File: src/rtl/braille_scroll_ctrl.sv
// Braille trainer scroll controller: buffers a code message and
// scrolls it left across DIGITS seven-segment decoder slots.
module braille_scroll_ctrl #(
  parameter int DIGITS   = 4,
  parameter int DEPTH    = 16,
  parameter int TICK_DIV = 50000000
) (
  input  logic                Clk,
  input  logic                Rst_n,
  input  logic                Load_Valid,
  input  logic [3:0]          Load_Code,
  input  logic                Load_Last,
  output logic                Load_Ready,
  input  logic                Start,
  input  logic                Stop,
  output logic                Busy,
  output logic                Done,
  output logic [4*DIGITS-1:0] Digit_Code,
  output logic [DIGITS-1:0]   Digit_En
);

  localparam int PW = $clog2(DEPTH);
  localparam int LW = PW + 1;
  localparam int TW = $clog2(TICK_DIV);

  typedef enum logic [1:0] {
    IDLE,
    LOADED,
    SCROLL
  } state_e;

  state_e            state_q, state_d;
  logic [LW-1:0]     len_q, len_d;
  logic [PW-1:0]     wr_ptr_q, wr_ptr_d;
  logic [PW-1:0]     pos_q, pos_d;
  logic [TW-1:0]     tick_q, tick_d;
  logic [3:0]        buf_q [DEPTH];
  logic              accept;
  logic              busy_q, busy_d;
  logic              done_q, done_d;
  logic [4*DIGITS-1:0] code_q, code_d;
  logic [DIGITS-1:0]   en_q, en_d;

  assign Load_Ready = (state_q == IDLE);
  assign accept     = Load_Valid && (state_q == IDLE);
  assign Busy       = busy_q;
  assign Done       = done_q;
  assign Digit_Code = code_q;
  assign Digit_En   = en_q;

  always_ff @(posedge Clk) begin
    if (!Rst_n) begin
      state_q  <= IDLE;
      len_q    <= '0;
      wr_ptr_q <= '0;
      pos_q    <= '0;
      tick_q   <= '0;
      busy_q   <= 1'b0;
      done_q   <= 1'b0;
      code_q   <= '0;
      en_q     <= '0;
    end else begin
      state_q  <= state_d;
      len_q    <= len_d;
      wr_ptr_q <= wr_ptr_d;
      pos_q    <= pos_d;
      tick_q   <= tick_d;
      busy_q   <= busy_d;
      done_q   <= done_d;
      code_q   <= code_d;
      en_q     <= en_d;
    end
  end

  // Storage needs no reset: len gates every read.
  always_ff @(posedge Clk) begin
    if (Rst_n && accept) begin
      buf_q[wr_ptr_q] <= Load_Code;
    end
  end

  always_comb begin
    state_d  = state_q;
    len_d    = len_q;
    wr_ptr_d = wr_ptr_q;
    pos_d    = pos_q;
    tick_d   = tick_q;
    done_d   = 1'b0;
    unique case (state_q)
      IDLE: begin
        if (Load_Valid) begin
          wr_ptr_d = wr_ptr_q + 1'b1;
          len_d    = len_q + 1'b1;
          if (Load_Last || len_q == LW'(DEPTH - 1)) begin
            state_d = LOADED;
          end
        end
      end
      LOADED: begin
        if (Stop) begin
          state_d  = IDLE;
          len_d    = '0;
          wr_ptr_d = '0;
        end else if (Start) begin
          state_d = SCROLL;
          pos_d   = '0;
          tick_d  = '0;
        end
      end
      SCROLL: begin
        if (Stop) begin
          state_d  = IDLE;
          len_d    = '0;
          wr_ptr_d = '0;
          pos_d    = '0;
          tick_d   = '0;
        end else if (tick_q == TW'(TICK_DIV - 1)) begin
          tick_d = '0;
          if (LW'(pos_q) + 1'b1 < len_q) begin
            pos_d = pos_q + 1'b1;
          end else begin
            state_d  = IDLE;
            done_d   = 1'b1;
            len_d    = '0;
            wr_ptr_d = '0;
            pos_d    = '0;
          end
        end else begin
          tick_d = tick_q + 1'b1;
        end
      end
      default: begin
        state_d = IDLE;
      end
    endcase
  end

  // Window is built from next-state so it lines up with Busy.
  always_comb begin
    busy_d = (state_d == SCROLL);
    code_d = '0;
    en_d   = '0;
    for (int i = 0; i < DIGITS; i++) begin
      logic [LW-1:0] idx;
      logic [PW-1:0] addr;
      idx  = LW'(pos_d) + LW'(i);
      addr = pos_d + PW'(i);
      if (busy_d && idx < len_q) begin
        en_d[i]         = 1'b1;
        code_d[4*i +: 4] = buf_q[addr];
      end
    end
  end

endmodule

File: config.mk
export PLATFORM = asap7
export DESIGN_NAME = braille_scroll_ctrl
export DESIGN_NICKNAME = d
export VERILOG_FILES = /design/src/rtl/braille_scroll_ctrl.sv
export SDC_FILE = /design/constraint.sdc
export NUM_CORES = 1
export LEC_CHECK = 0
export BUFFER_PORTS_ARGS = -buffer_cell BUFx2_ASAP7_75t_R
export CELL_PAD_IN_SITES_DETAIL_PLACEMENT = 0
export CELL_PAD_IN_SITES_GLOBAL_PLACEMENT = 1
export CORE_MARGIN = 1
export CORE_UTILIZATION = 45
export CORNER = BC
export CTS_CLUSTER_DIAMETER = 50
export DETAILED_ROUTE_END_ITERATION = 8
export PLACE_DENSITY_LB_ADDON = 0.1
export SYNTH_ARGS = -nofsm -noshare
export SYNTH_HDL_FRONTEND = slang
export SYNTH_SLANG_ARGS = --single-unit
File: constraint.sdc
# times in ps, capacitances in fF
create_clock -name Clk -period 340 [get_ports Clk]
set_input_delay 17 -clock Clk [delete_from_list [all_inputs] [get_ports Clk]]
set_output_delay 17 -clock Clk [all_outputs]
set_load 1 [all_outputs]
== Word level (Yosys, flattened, before mapping) ==
Memories as Yosys holds them, arrays and structs flattened. A register that Yosys moved wholly into a read port is not among the register bits.
Index checks and enable logic that the tools add are counted.
Cells by class
  add/sub/neg operators: 11
  magnitude comparators: 5
  equality and inequality tests: 11
  mux-type cells: 38
  bitwise logic cells: 3
  reduce and logical (&&, ||, !) cells: 21
Operators with widths (count)
  $mux 26: 4
  $pmux 26 s2: 1
  $mux 4: 10
  $add 26x1->26 const B: 1
  $eq 26x26->1 const B: 1
  $mux 5: 5
  $lt 5x5->1: 4
  $pmux 5 s3: 1
  $mux 2: 7
  $add 4x1->4 const B: 3
  $pmux 4 s3: 1
  $add 4x1->5 const B: 2
  $add 4x2->5 const B: 2
  $add 4x2->4 const B: 2
  $ne 2x2->1 const B: 4
  $pmux 4 s2: 1
  $reduce_and 2->1: 4
  $mux 1: 7
  $logic_and 1x1->1: 6
  $ne 3x3->1 const B: 2
  $pmux 2 s3: 1
  $add 5x1->5 const B: 1
  $eq 5x4->1 const B: 1
  $lt 4x5->1: 1
  11 further kinds: 17
Storage, ports and cells
  bits in registers: 47
  RAM bits: 64
  input port bits: 10
  output and inout port bits: 23
  word-level logic and storage cells: 98
  memories: 1
Memory list
  buf_q: words 16, width 4, rd ports 4, clocked after memory_dff 4, wr ports 1, line 37  | logic [3:0] buf_q [DEPTH];

== Depth between registers and ports, before layout ==
Gate-level depths: netlist of the first run.
  depth after elaboration: 11
  depth in mapped cells: 15
  depth with buffers taken out: 11

== Worst setup path before layout of the first run ==
OpenSTA, ideal clock, no wires.
  path kind: reg-to-reg
  from: reg tick_q[20]
  to: reg code_q[10], in the netlist Digit_Code[10], read port of buf_q
  setup time: 12.3 ps
  data arrival time: 333.1 ps
  data required time: 327.7 ps
  slack: -5.4 ps
  stages on the path, launching flop included: 13
  path buffers: 1
  clock period less this slack: 345.4 ps
  path through: DFFHQNx1 -> OR3x1 -> OR5x1 -> OR4x1 -> OR4x1 -> AOI21x1 -> NOR2x2 -> BUFx6f -> XNOR2x2 -> AOI21x1 -> OR5x1 -> AOI22x1 -> NOR3x1
Between the ends
  longest elaborated chain between the ends: 9
  elaborated cells between the ends (all ways): 14
  those cells by class: add/sub: 2; order compare: 1; eq/ne: 2; mux: 6; reduce/logical: 3
Ends and longest elaborated chain
  start, declared: line 36  | logic [TW-1:0] tick_q, tick_d;
  start signal, assigned: line 67  | tick_q <= tick_d;
  $eq 26x26->1 (*): line 117  | end else if (tick_q == TW'(TICK_DIV - 1)) begin
  $mux 4: line 117
  $mux 4: line 111  | if (Stop) begin
  $pmux 4 s2: line 89  | unique case (state_q)
  $add 4x2->5: line 146  | idx = LW'(pos_d) + LW'(i);
  $lt 5x5->1: line 148  | if (busy_d && idx < len_q) begin
  $logic_and 1x1->1: line 148
  $reduce_and 2->1 (no line)
  $logic_not 1->1 (no line)
  end, declared: line 41  | logic [4*DIGITS-1:0] code_q, code_d;
Mark *: on every way between the ends. The rest lies on a longest branch, timed or not.
A chain may end at the register's enable or synchronous reset.

== Final worst setup path of the first run ==
  from: reg tick_q[0]
  to: reg code_q[13], in the netlist Digit_Code[13], read port of buf_q
The elaborated chain is that of the path after synthesis.

==> results of run 1 <==
layer usage:
metal / up-vias / share of wire (%)
M4: 41 / 8.5
M5: 0 / 1.0
M2: 5339 / 45
M1: 3773 / -
M6: 0 / 0
M7: - / 0
M3: 510 / 46
power by group through the flow:
stage	clock, uW	sequential [uW]	combinational (uW)
floorplan	0	666	194
global placement	0	680	226
detailed placement	0	679	226
CTS	818	661	231
global route	837	664	241
finish	813	662	232
worst min-delay path by stage:
stage                             from                     to  depth (start not counted)
final                     Load_Code[3]  buf_q[0][3]$_DFFE_PP_                          3
after global routing      Load_Code[3]  buf_q[0][3]$_DFFE_PP_                          3
after CTS                 Load_Code[3]  buf_q[0][3]$_DFFE_PP_                          3
after detailed placement         Start  state_q[0]$_SDFF_PN0_                          3
after global placement           Start  state_q[0]$_SDFF_PN0_                          3
after floorplan           Load_Code[0]  buf_q[1][0]$_DFFE_PP_                          1
cell type report:
cell class                      count  area (um^2)
Multi-Input combinational cell    732         75.1
Sequential cell                   126         36.8
Tap cell                          120         3.50
Timing Repair Buffer              168         15.9
Clock buffer                       23         5.79
Clock inverter                      9         1.91
Inverter                           70         3.08
Fill cell                        1432          121
flip-flops by register name (all words and copies together), names as in the netlist:
name / flops
Digit_En: 4
state_q: 2
pos_q: 4
tick_q: 26
Done: 1
buf_q: 64
Digit_Code: 16
len_q: 5
wr_ptr_q: 4
stage by stage:
| stage | TNS, ps | instance area [um^2] | instances | total power (uW) |
|---|---|---|---|---|
| floorplan | -18.4 | 120 | 996 | 860 |
| global placement | -16.5 | 131 | 1185 | 906 |
| detailed placement | -45.7 | 131 | 1185 | 905 |
| CTS | 0 | 140 | 1238 | 1710 |
| global route | -93.3 | 142 | 1248 | 1740 |
| finish | -6.77 | 142 | 1248 | 1710 |
kinds of logic (layout without fill, tap and decap cells):
group	count (synthesis)	in the layout
AND/OR/NAND/NOR	380	381
AO/OA/AOI/OAI	321	321
XOR/XNOR	22	23
flip-flops	126	126
buffers and inverters	140	270
adder cells (fa/ha/maj)	7	7
cells in the final DEF (no fill, tap or decap), types with 4 or more instances in the layout:
master / instances
AND2x2: 72
OR3x1: 56
BUFx2: 47
BUFx6f: 17
OR2x2: 15
OAI21x1: 25
NAND2x1: 52
AND4x1: 4
AOI211x1: 5
OR5x1: 8
OA21x2: 28
OR4x1: 9
AOI21x1: 24
AND3x1: 71
BUFx3: 95
OA211x2: 58
XNOR2x2: 15
OA31x2: 4
NOR3x1: 8
BUFx10: 17
NOR2x1: 74
MAJx2: 7
INVx1: 69
DFFHQNx1: 125
AO221x1: 29
BUFx4: 4
BUFx12f: 4
AO21x1: 129
XOR2x2: 6
BUFx24: 5
worst min-delay path, stage by stage:
cell and delay (ps):
BUFx2 10, BUFx2 26, AO21x1 22
timing repair:
item	4_1_cts	5_1_grt
cloned	1	4
endpoints found under the hold margin	75	0
hold buffers	15	0
pin swaps	11	21
resized for setup	4	17
setup buffers	5	6
setup endpoints to repair	9	16
==> key figures, run 1 <==
Status
  – Status: finished, violations left
  – Failing checks: negative setup slack

STA
  – Relative slew margins: 70.7%
  – Worst-Margin Slew: between 90 and 100 ps
  – Fmax: 2920 MHz
  – Fin crit period: between 300 and 400 ps
  – Final Skew: 4.54 ps
  – Hold WS: 0.972 ps
  – RSZ-0062 raised after global routing: yes
  – Final setup margin: -2.35 ps
  – Final hold vios: 0
  – Slew Limit Fails: 0
  – Final setup viols: 4
  – Final Cycle Share: 101%

Critical path
  – Cells along the critical path: OR4x1 -> OR2x2 -> OR4x1 -> OR4x1 -> AOI21x1 -> NOR2x2 -> BUFx12f -> BUFx6f -> AO221x1 -> OA211x2 -> OR3x1 -> AOI21x1
  – Crit path max-delay family: simple AND/OR/NAND/NOR gates
  – Critical path class: reg -> reg
  – R2R Setup Slk: -2 ps
  – R2R Path End: Digit_Code[13]$_SDFF_PN0_
  – Crit path from: tick_q[0]$_SDFFE_PN0P_
  – Setup crit end: Digit_Code[13]$_SDFF_PN0_
  – WP buf/inv: 2
  – Arrival time at the worst endpoint: slightly below 400 ps
  – Levels on crit path: 12
  – Crit end category: register
  – Critical path's largest stage delay: 38 ps
  – Slowest-stage cell, CP: DFFHQNx1
  – R2R depth: 12
  – Required time worst endpoint: between 300 and 400 ps
  – Top cell by count, worst path: OR4x1
  – RR Startpoint: tick_q[0]$_SDFFE_PN0P_
  – Crit path max fanout: 14
  – CP startpoint kind: register

Synthesis
  – Synth top area cells: DFFHQNx1 31%, AO21x1 9.6%, OA211x2 5.6%
  – Syn Nets: around 1000
  – Post-synthesis sequential element count: between 100 and 150
  – Adder-Cell Fraction of Synth Area: 0.765%
  – Simple-gate share of the synthesized area: 28.8%
  – Top FF cell, synth: DFFHQNx1
  – Yosys top cell area share: 30.6%
  – Post-synthesis cell type count: 45
  – Synth cell count leaders: 131 x AO21x1, 126 x DFFHQNx1, 75 x AND2x2
  – Combinational family with the most area after synthesis: compound AO/OA/AOI/OAI gates
  – Count leader, synth: AO21x1
  – Area leader, netlist: DFFHQNx1
  – Sequential area share after synthesis: 30.6%
  – Post-synthesis compound-gate area fraction: 29.6%
  – Avg Cell Area, Syn: 0.120 um^2
  – XOR/XNOR Fraction of Synth Area: 2.95%
  – Synthesized area: 120 um^2
  – Post-synthesis cell count: 996
  – Asr flop ratio synth: 0%
  – Yosys Warn Count: 1

Routing
  – Routed WL per cell: 2.55 um
  – Residual DRC: 0
  – Vias post-DR: 9663
  – Drt pass-1 iters: 6
  – Final ANT Viol Nets: 0
  – Drt total wl: ~3.2 mm
  – M2 wire length: 1.42 mm
  – Routed wl M3: 1.46 mm
  – 1st-iter DRT viols: between 300 and 400
  – Routed vias/inst: just under 8
  – WL M4: 272 um

Clock tree
  – CTS Root Cell: BUFx4
  – Bufs on Longest Clock Path: 2
  – Register clock-pin slew on the reported worst setup and hold paths: 13 ps
  – H-tree depth: 4
  – Clock buffer count from CTS: 17
  – CTS Sinks: 126
  – Clock latency on the worst-skew pair: roughly 63 ps
  – CTS tree: done

GRT
  – Gr ovfl total: 0
  – Vias in the first global route: 8357
  – GR peak layer: M2
  – First-pass GRT wire length: 4.69 mm
  – Grt M4 use: about 2.0%
  – Largest net degree at the start of global routing: 47
  – M2 global-route usage: roughly 30%
  – M3 GRT Util: 20.4%
  – Gr usage total: 11.0%

Power and ir drop
  – Internal power: 1260 uW
  – Clock share of power: 47.6%
  – Sw Pwr: 445 uW
  – Maximum VDD drop: 0.00568 V
  – Switching share of power: 26.1%
  – PD cells: 12000 nW/um^2
  – Combinational Power Share: 13.6%
  – Reg power frac: 38.8%
  – Leak: 0.109 uW

Floorplanning
  – Core Area: 263 um^2
  – Die Ht: 18.3 um
  – Initial Utilization: between 40% and 50%
  – DIE WIDTH: ~18 um
  – FP Rows: 60
  – Die area: 336 um^2
  – I/O pin cnt: 33

Final layout
  – Proportion of layout cells with a drive suffix above 1: between 30% and 40%
  – Fin util: 53.9%
  – Antenna Cells: 0
  – Nets: 1125
  – Area grow syn2layout: 18.3%

Placed design
  – Worst slack at placement: -4.98 ps
  – # port buffers: 32
  – HPWL Detailed: between 2 and 2.5 mm
  – Final GP Congestion: 0.617

Min path
  – HP Class: in -> reg

Flow run
  – Max_cap viols: 0
Power figures use the tool's default switching activity.
==> run 2, diff against run 1 <==
--- a/config.mk
+++ b/config.mk
@@ -15,3 +15,3 @@
 export DETAILED_ROUTE_END_ITERATION = 8
-export PLACE_DENSITY_LB_ADDON = 0.1
+export PLACE_DENSITY = 0.87
 export SYNTH_ARGS = -nofsm -noshare
==> constraint.sdc (replaced) <==
# times in ps, capacitances in fF
create_clock -name Clk -period 340 [get_ports Clk]
set_input_delay 68 -clock Clk [delete_from_list [all_inputs] [get_ports Clk]]
set_output_delay 68 -clock Clk [all_outputs]
set_load 1 [all_outputs]
==> run 2 against run 1 <==
Effect of this change:
- the flow now finishes without violations
- routed wire length shrank 8.0%
- die area is the same
- sequential power is essentially flat
- sequential share of layout area rose by 0.53 points
- flip-flop and latch count is the same
- setup slack better by 3.5 ps
- final cell count is 1.3% lower
- total power fell by 7.2%
- hold slack better by 29 ps
- register-to-register slack improved by 3 ps
- critical path type unchanged
- first-iteration DRC count is 21% higher
- critical endpoint is now Digit_Code[8]$_SDFF_PN0_
- largest cell class unchanged
==> key figures, run 2 (synthesis results as in run 1) <==
Routing
  – Residual DRC: 0
  – Vias post-DR: 9685
  – Final ANT Viol Nets: 0
  – Drt total wl: 2.93 mm
  – WL M4: 301 um
  – Routed vias/inst: 7.86
  – Routed wl M3: 1.43 mm
  – 1st-iter DRT viols: 373
  – M2 wire length: 1.16 mm
  – Drt pass-1 iters: 4
  – Routed WL per cell: 2.38 um

Floorplanning
  – I/O pin cnt: 33
  – Die Ht: 18.3 um
  – Die area: 336 um^2
  – DIE WIDTH: 18.3 um
  – FP Rows: 60
  – Core Area: between 200 and 300 um^2
  – Initial Utilization: 45.6%

Clock tree
  – Bufs on Longest Clock Path: 2
  – Register clock-pin slew on the reported worst setup and hold paths: 13 ps
  – CTS Root Cell: BUFx4
  – CTS Sinks: 126
  – Clock latency on the worst-skew pair: approximately 64 ps
  – Clock buffer count from CTS: 17
  – H-tree depth: 4
  – CTS tree: done

Placed design
  – # port buffers: 32
  – Final GP Congestion: 0.641
  – HPWL Detailed: 2.18 mm
  – # placed instances: ~1200

GRT
  – Largest net degree at the start of global routing: between 40 and 50
  – Vias in the first global route: 8280
  – First-pass GRT wire length: 4.41 mm
  – Gr usage total: 10.1%
  – Gr ovfl total: 0

Power and ir drop
  – Leak: 0.108 uW
  – PD cells: 11400 nW/um^2
  – Maximum VDD drop: between 0.004 and 0.005 V

Critical path
  – Crit path max fanout: 31
  – RR Startpoint: pos_q[1]$_SDFF_PN0_
  – Crit path from: pos_q[1]$_SDFF_PN0_
  – Cells along the critical path: NOR3x1 -> MAJx2 -> AND2x2 -> AO31x2 -> OR5x1 -> BUFx6f -> BUFx12f -> AND3x1 -> AO21x1 -> AO221x1 -> AO32x1 -> AO21x1 -> NOR3x1
  – Arrival time at the worst endpoint: 388 ps
  – Crit end category: register
  – CP startpoint kind: register
  – Critical path class: reg -> reg
  – Slowest-stage cell, CP: DFFHQNx2
  – Critical path's largest stage delay: 49 ps
  – Required time worst endpoint: a little under 400 ps

Final layout
  – Nets: 1110
  – Antenna Cells: 0
  – Top reg by flops: buf_q
  – # fillers: 1323
  – Max reg flops: 64
  – Proportion of layout cells with a drive suffix above 1: 37.1%
  – Most common cell after layout, fill and taps aside: AO21x1
  – Non-filler cells in the finished layout: approximately 1200
  – Area grow syn2layout: 16.0%
  – Commonest cells after routing, fill and taps aside: 130 x AO21x1, 123 x DFFHQNx1, 98 x BUFx3

STA
  – RSZ-0062 raised after global routing: yes
  – Final Skew: 5.69 ps
  – Worst-Margin Slew: 65.2 ps
  – Fmax: a little under 3000 MHz
  – Slew Limit Fails: 0
  – Final hold vios: 0
  – Final Cycle Share: 99.7%
  – Final TNS setup: 0 ps
  – Relative slew margins: 79.6%
  – Fin crit period: about 340 ps
  – Hold WS: between 20 and 30 ps
  – Final setup viols: 0

Flow run
  – Max_cap viols: 0

Min path
  – Hold_sp: Start
  – HP Class: in -> reg

Status
  – Status: completed
## run 2: cell type report
| type | count | area (um^2) | share of cell area [%] |
|---|---|---|---|
| clock inverters | 11 | 1.53 | 1.10 |
| flip-flops and latches | 126 | 36.8 | 26.4 |
| multi-input cells | 730 | 74.8 | 53.7 |
| clock buffers | 20 | 4.68 | 3.36 |
| repair buffers | 155 | 14.8 | 10.7 |
| inverters | 70 | 3.09 | 2.22 |
| well taps | 120 | 3.50 | 2.51 |
## run 2: worst paths after layout
check / endpoint / slack (ps) / cells after the start
setup / recovery: Digit_Code[8]$_SDFF_PN0_ / 1 / 13
hold / removal: state_q[0]$_SDFF_PN0_ / 30 / 3
setup reg to reg: Digit_Code[8]$_SDFF_PN0_ / 1 / 13
hold reg to reg: tick_q[8]$_SDFFE_PN0P_ / 55 / 2
## run 2: repair_timing
action,in CTS,in global routing
hold buffers,0,0
gates cloned,0,2
gates resized for setup,4,13
endpoints found under the setup margin,2,18
setup buffers,3,17
pin swaps,4,35
## run 2: stage by stage
stage | total power (uW) | instance area (um^2) | worst slack, ps | util (%)
3_5_place_dp | 897 | 130 | -1.83 | 49.5
6_report | 1580 | 139 | 1.12 | 52.9
2_1_floorplan | 860 | 120 | -4.39 | -
5_1_grt | 1610 | 139 | -3.20 | 52.9
4_1_cts | 1580 | 137 | -0.337 | 52.0
3_3_place_gp | 896 | 130 | 1.41 | 49.5
## run 2: routing by layer
layer  part of all wire (%)  GRT usage (%)  vias up
M4                       10           2.29       50
M5                      1.3           1.72        2
M1                        -              -     3741
M3                       49           20.3      655
M2                       40           25.0     5237
M7                        0              0        -
M6                    0.034              0        0
## run 2: worst max-delay path, delay by kind of cell (launching register included)
kind | cells | cell delay, ps
buf+inv | 2 | 35
fa+ha+maj | 1 | 26
simple gates | 5 | 102
flops | 1 | 49
compound gates | 5 | 104
## run 2: power by group
part           leakage (uW)  switching [uW]  internal, uW
clock               0.00546             280           420
sequential           0.0187            48.1           613
combinational        0.0835            96.9           125
total                 0.108             425          1160
==> run 3, diff against run 2 <==
- ABC_AREA: not set -> 1
- CORE_UTILIZATION: 45 -> 44
- PLACE_DENSITY: 0.87 -> 0.86
==> run 3 against run 2 <==
Effect of this change:
- hold slack got worse by 5.1 ps
- synthesized area rose by 2.2%
- utilization fell by 1.1 points
- via count fell by 7.0%
- critical path type unchanged
- critical endpoint is now Digit_Code[14]$_SDFF_PN0_
==> key figures, run 3 <==
Final layout
  – Top reg by flops: buf_q
  – Antenna Cells: 0
  – Proportion of layout cells with a drive suffix above 1: 21.3%
  – # fillers: ~1400
  – Max reg flops: between 60 and 70
  – Most common cell after layout, fill and taps aside: NOR2x1
  – Nets: 1195
  – Commonest cells after routing, fill and taps aside: 248 x NOR2x1, 128 x INVx1, 124 x DFFHQNx1
  – Area grow syn2layout: 15.6%

Synthesis
  – Avg Cell Area, Syn: 0.113 um^2
  – Synthesized area: 123 um^2
  – Yosys Warn Count: 1
  – Asr flop ratio synth: 0%
  – Post-synthesis sequential element count: 126
  – Top FF cell, synth: DFFHQNx1
  – Yosys top cell area share: 30.0%
  – Sequential area share after synthesis: between 20 and 30%
  – Post-synthesis cell type count: 36
  – Synth top area cells: DFFHQNx1 30%, NOR2x1 18%, AO21x1 9.6%
  – Syn Nets: 1100
  – Count leader, synth: NOR2x1
  – Area leader, netlist: DFFHQNx1
  – Post-synthesis cell count: 1090
  – Synth cell count leaders: 249 x NOR2x1, 134 x AO21x1, 132 x INVx1

Clock tree
  – CTS Root Cell: BUFx4
  – CTS Sinks: about 130
  – Bufs on Longest Clock Path: 2
  – Clock latency on the worst-skew pair: 64 ps
  – H-tree depth: 4
  – Register clock-pin slew on the reported worst setup and hold paths: 14 ps
  – Clock buffer count from CTS: 17
  – CTS tree: done

Routing
  – Routed vias/inst: 6.82
  – Drt total wl: 2.55 mm
  – Drt pass-1 iters: 4
  – Vias post-DR: about 9000
  – 1st-iter DRT viols: 152
  – Final ANT Viol Nets: 0
  – Routed WL per cell: 1.93 um
  – Residual DRC: 0

Power and ir drop
  – Combinational Power Share: ~16%
  – Maximum VDD drop: 0.00441 V
  – Internal power: roughly 1000 uW
  – Pwr Total: around 1500 uW
  – Clock share of power: 41.8%
  – Leak: between 0.1 and 0.15 uW
  – Switching share of power: a little under a third
  – Reg power frac: 42.5%
  – PD cells: 10500 nW/um^2
  – Sw Pwr: around 460 uW

Floorplanning
  – FP Rows: 61
  – I/O pin cnt: 33
  – Initial Utilization: 44.8%
  – Core Area: 274 um^2
  – DIE WIDTH: 18.7 um
  – Die area: 349 um^2
  – Die Ht: 18.7 um

Status
  – Status: completed

GRT
  – Vias in the first global route: roughly 7800
  – Largest net degree at the start of global routing: 33
  – First-pass GRT wire length: just under 4 mm
  – Gr usage total: 8.79%
  – Gr ovfl total: 0

Placed design
  – Worst slack at placement: -0.276 ps
  – # port buffers: 32
  – HPWL Detailed: roughly 2.0 mm
  – Final GP Congestion: 0.622

Critical path
  – Required time worst endpoint: 393 ps
  – Critical path class: reg -> reg
  – CP startpoint kind: register
  – R2R Path End: Digit_Code[14]$_SDFF_PN0_
  – Crit path max fanout: 7
  – Crit end category: register
  – RR Startpoint: pos_q[0]$_SDFF_PN0_
  – R2R Setup Slk: 3 ps
  – R2R depth: 18
  – Arrival time at the worst endpoint: just under 400 ps

Min path
  – Hold path depth: 3
  – End of the worst hold path: state_q[0]$_SDFF_PN0_
  – Hold_sp: Start
  – HP Class: in -> reg

STA
  – Final Cycle Share: between 90% and 100%
  – RSZ-0062 raised after global routing: yes
  – Fin crit period: roughly 340 ps
  – Final hold vios: 0
  – Final setup margin: 3.22 ps
  – Slew Limit Fails: 0
  – Hold WS: about 25 ps
  – Final Skew: 6.56 ps
  – Worst-Margin Slew: 76.4 ps
  – Relative slew margins: about three quarters
  – Final TNS setup: 0 ps
  – Final setup viols: 0
  – Fmax: 2970 MHz

Flow run
  – Max_cap viols: 0
## run 3: changes by cell type in the layout (fill, tap and decap cells not counted), moves of 29 or more
cell and delta:
AND2x2 -56, AO221x1 -29, AOI21x1 +45, BUFx3 -41
INVx1 +60, NAND2x1 +48, NOR2x1 +174, OA211x2 -53
OAI21x1 +32, OR3x1 -54
## run 3: final cells by class
| type | instances | area (um^2) | share of cell area [%] |
|---|---|---|---|
| clock inverters | 15 | 2.61 | 1.84 |
| well taps | 122 | 3.56 | 2.51 |
| inverters | 139 | 6.33 | 4.46 |
| clock buffers | 17 | 3.37 | 2.38 |
| flip-flops and latches | 126 | 36.8 | 25.9 |
| multi-input cells | 778 | 76.4 | 53.9 |
| repair buffers | 123 | 12.8 | 9.03 |
## run 3: power by group through the flow
stage	Clock [uW]	Combinational [uW]	Sequential [uW]
final	624	234	634
after global routing	647	244	636
after CTS	629	233	634
after detailed placement	0	232	653
after global placement	0	231	652
after floorplan	0	203	651
## run 3: metal layers
metal  track usage, %  vias to the layer above  wire (um)
M1                  -                     3719          -
M4               1.88                       29        184
M6                  0                        0          0
M3               17.7                      397       1260
M7                  0                        -          0
M2               21.5                     4858       1060
M5               1.65                        0         34
## run 3: worst max-delay path by stage
stage / start / to
final: pos_q[0]$_SDFF_PN0_ / Digit_Code[14]$_SDFF_PN0_
after global routing: pos_q[0]$_SDFF_PN0_ / Digit_Code[15]$_SDFF_PN0_
after CTS: pos_q[1]$_SDFF_PN0_ / Digit_Code[14]$_SDFF_PN0_
after detailed placement: pos_q[1]$_SDFF_PN0_ / Digit_Code[11]$_SDFF_PN0_
after global placement: pos_q[1]$_SDFF_PN0_ / Digit_Code[14]$_SDFF_PN0_
after floorplan: pos_q[1]$_SDFF_PN0_ / Digit_Code[4]$_SDFF_PN0_
## run 3: worst max-delay path, cell delays in order, from the launching register on
cell and delay, ps:
DFFHQNx2 53, NOR2x2 14, NAND2x2 14, NAND2x2 16, NAND2x2 9, XOR2x1 20, OAI21x1 15, AOI21x1 19
BUFx3 20, AOI21x1 17, BUFx3 21, INVx2 7, XOR2x2 27, BUFx6f 20, AOI21x1 12, NAND2x1 9
AOI21x1 11, NOR2x1 10, NOR2x1 8
## run 3: through the flow
step | util, % | instance area [um^2] | std cells
after floorplan | - | 123 | 1090
after global placement | 47.8 | 131 | 1256
after detailed placement | 47.8 | 131 | 1256
after CTS | 50.0 | 137 | 1288
after global routing | 51.8 | 142 | 1320
final | 51.8 | 142 | 1320
## run 3: repair_timing
| action | CTS | global route |
|---|---|---|
| setup endpoints to repair | 0 | 18 |
| gates resized for setup | 0 | 54 |
| setup buffers | 0 | 27 |
| hold buffers | 0 | 0 |
## run 3: logic make-up (layout without fill, tap and decap cells)
kind of cell	after synthesis	after routing	share of synthesized area, %
buffers and inverters	186	294	8.10
flip-flops	126	126	30.0
AO/OA/AOI/OAI	310	310	26.6
AND/OR/NAND/NOR	459	459	34.2
XOR/XNOR	8	8	1.06
adder cells (fa/ha/maj)	1	1	0.107
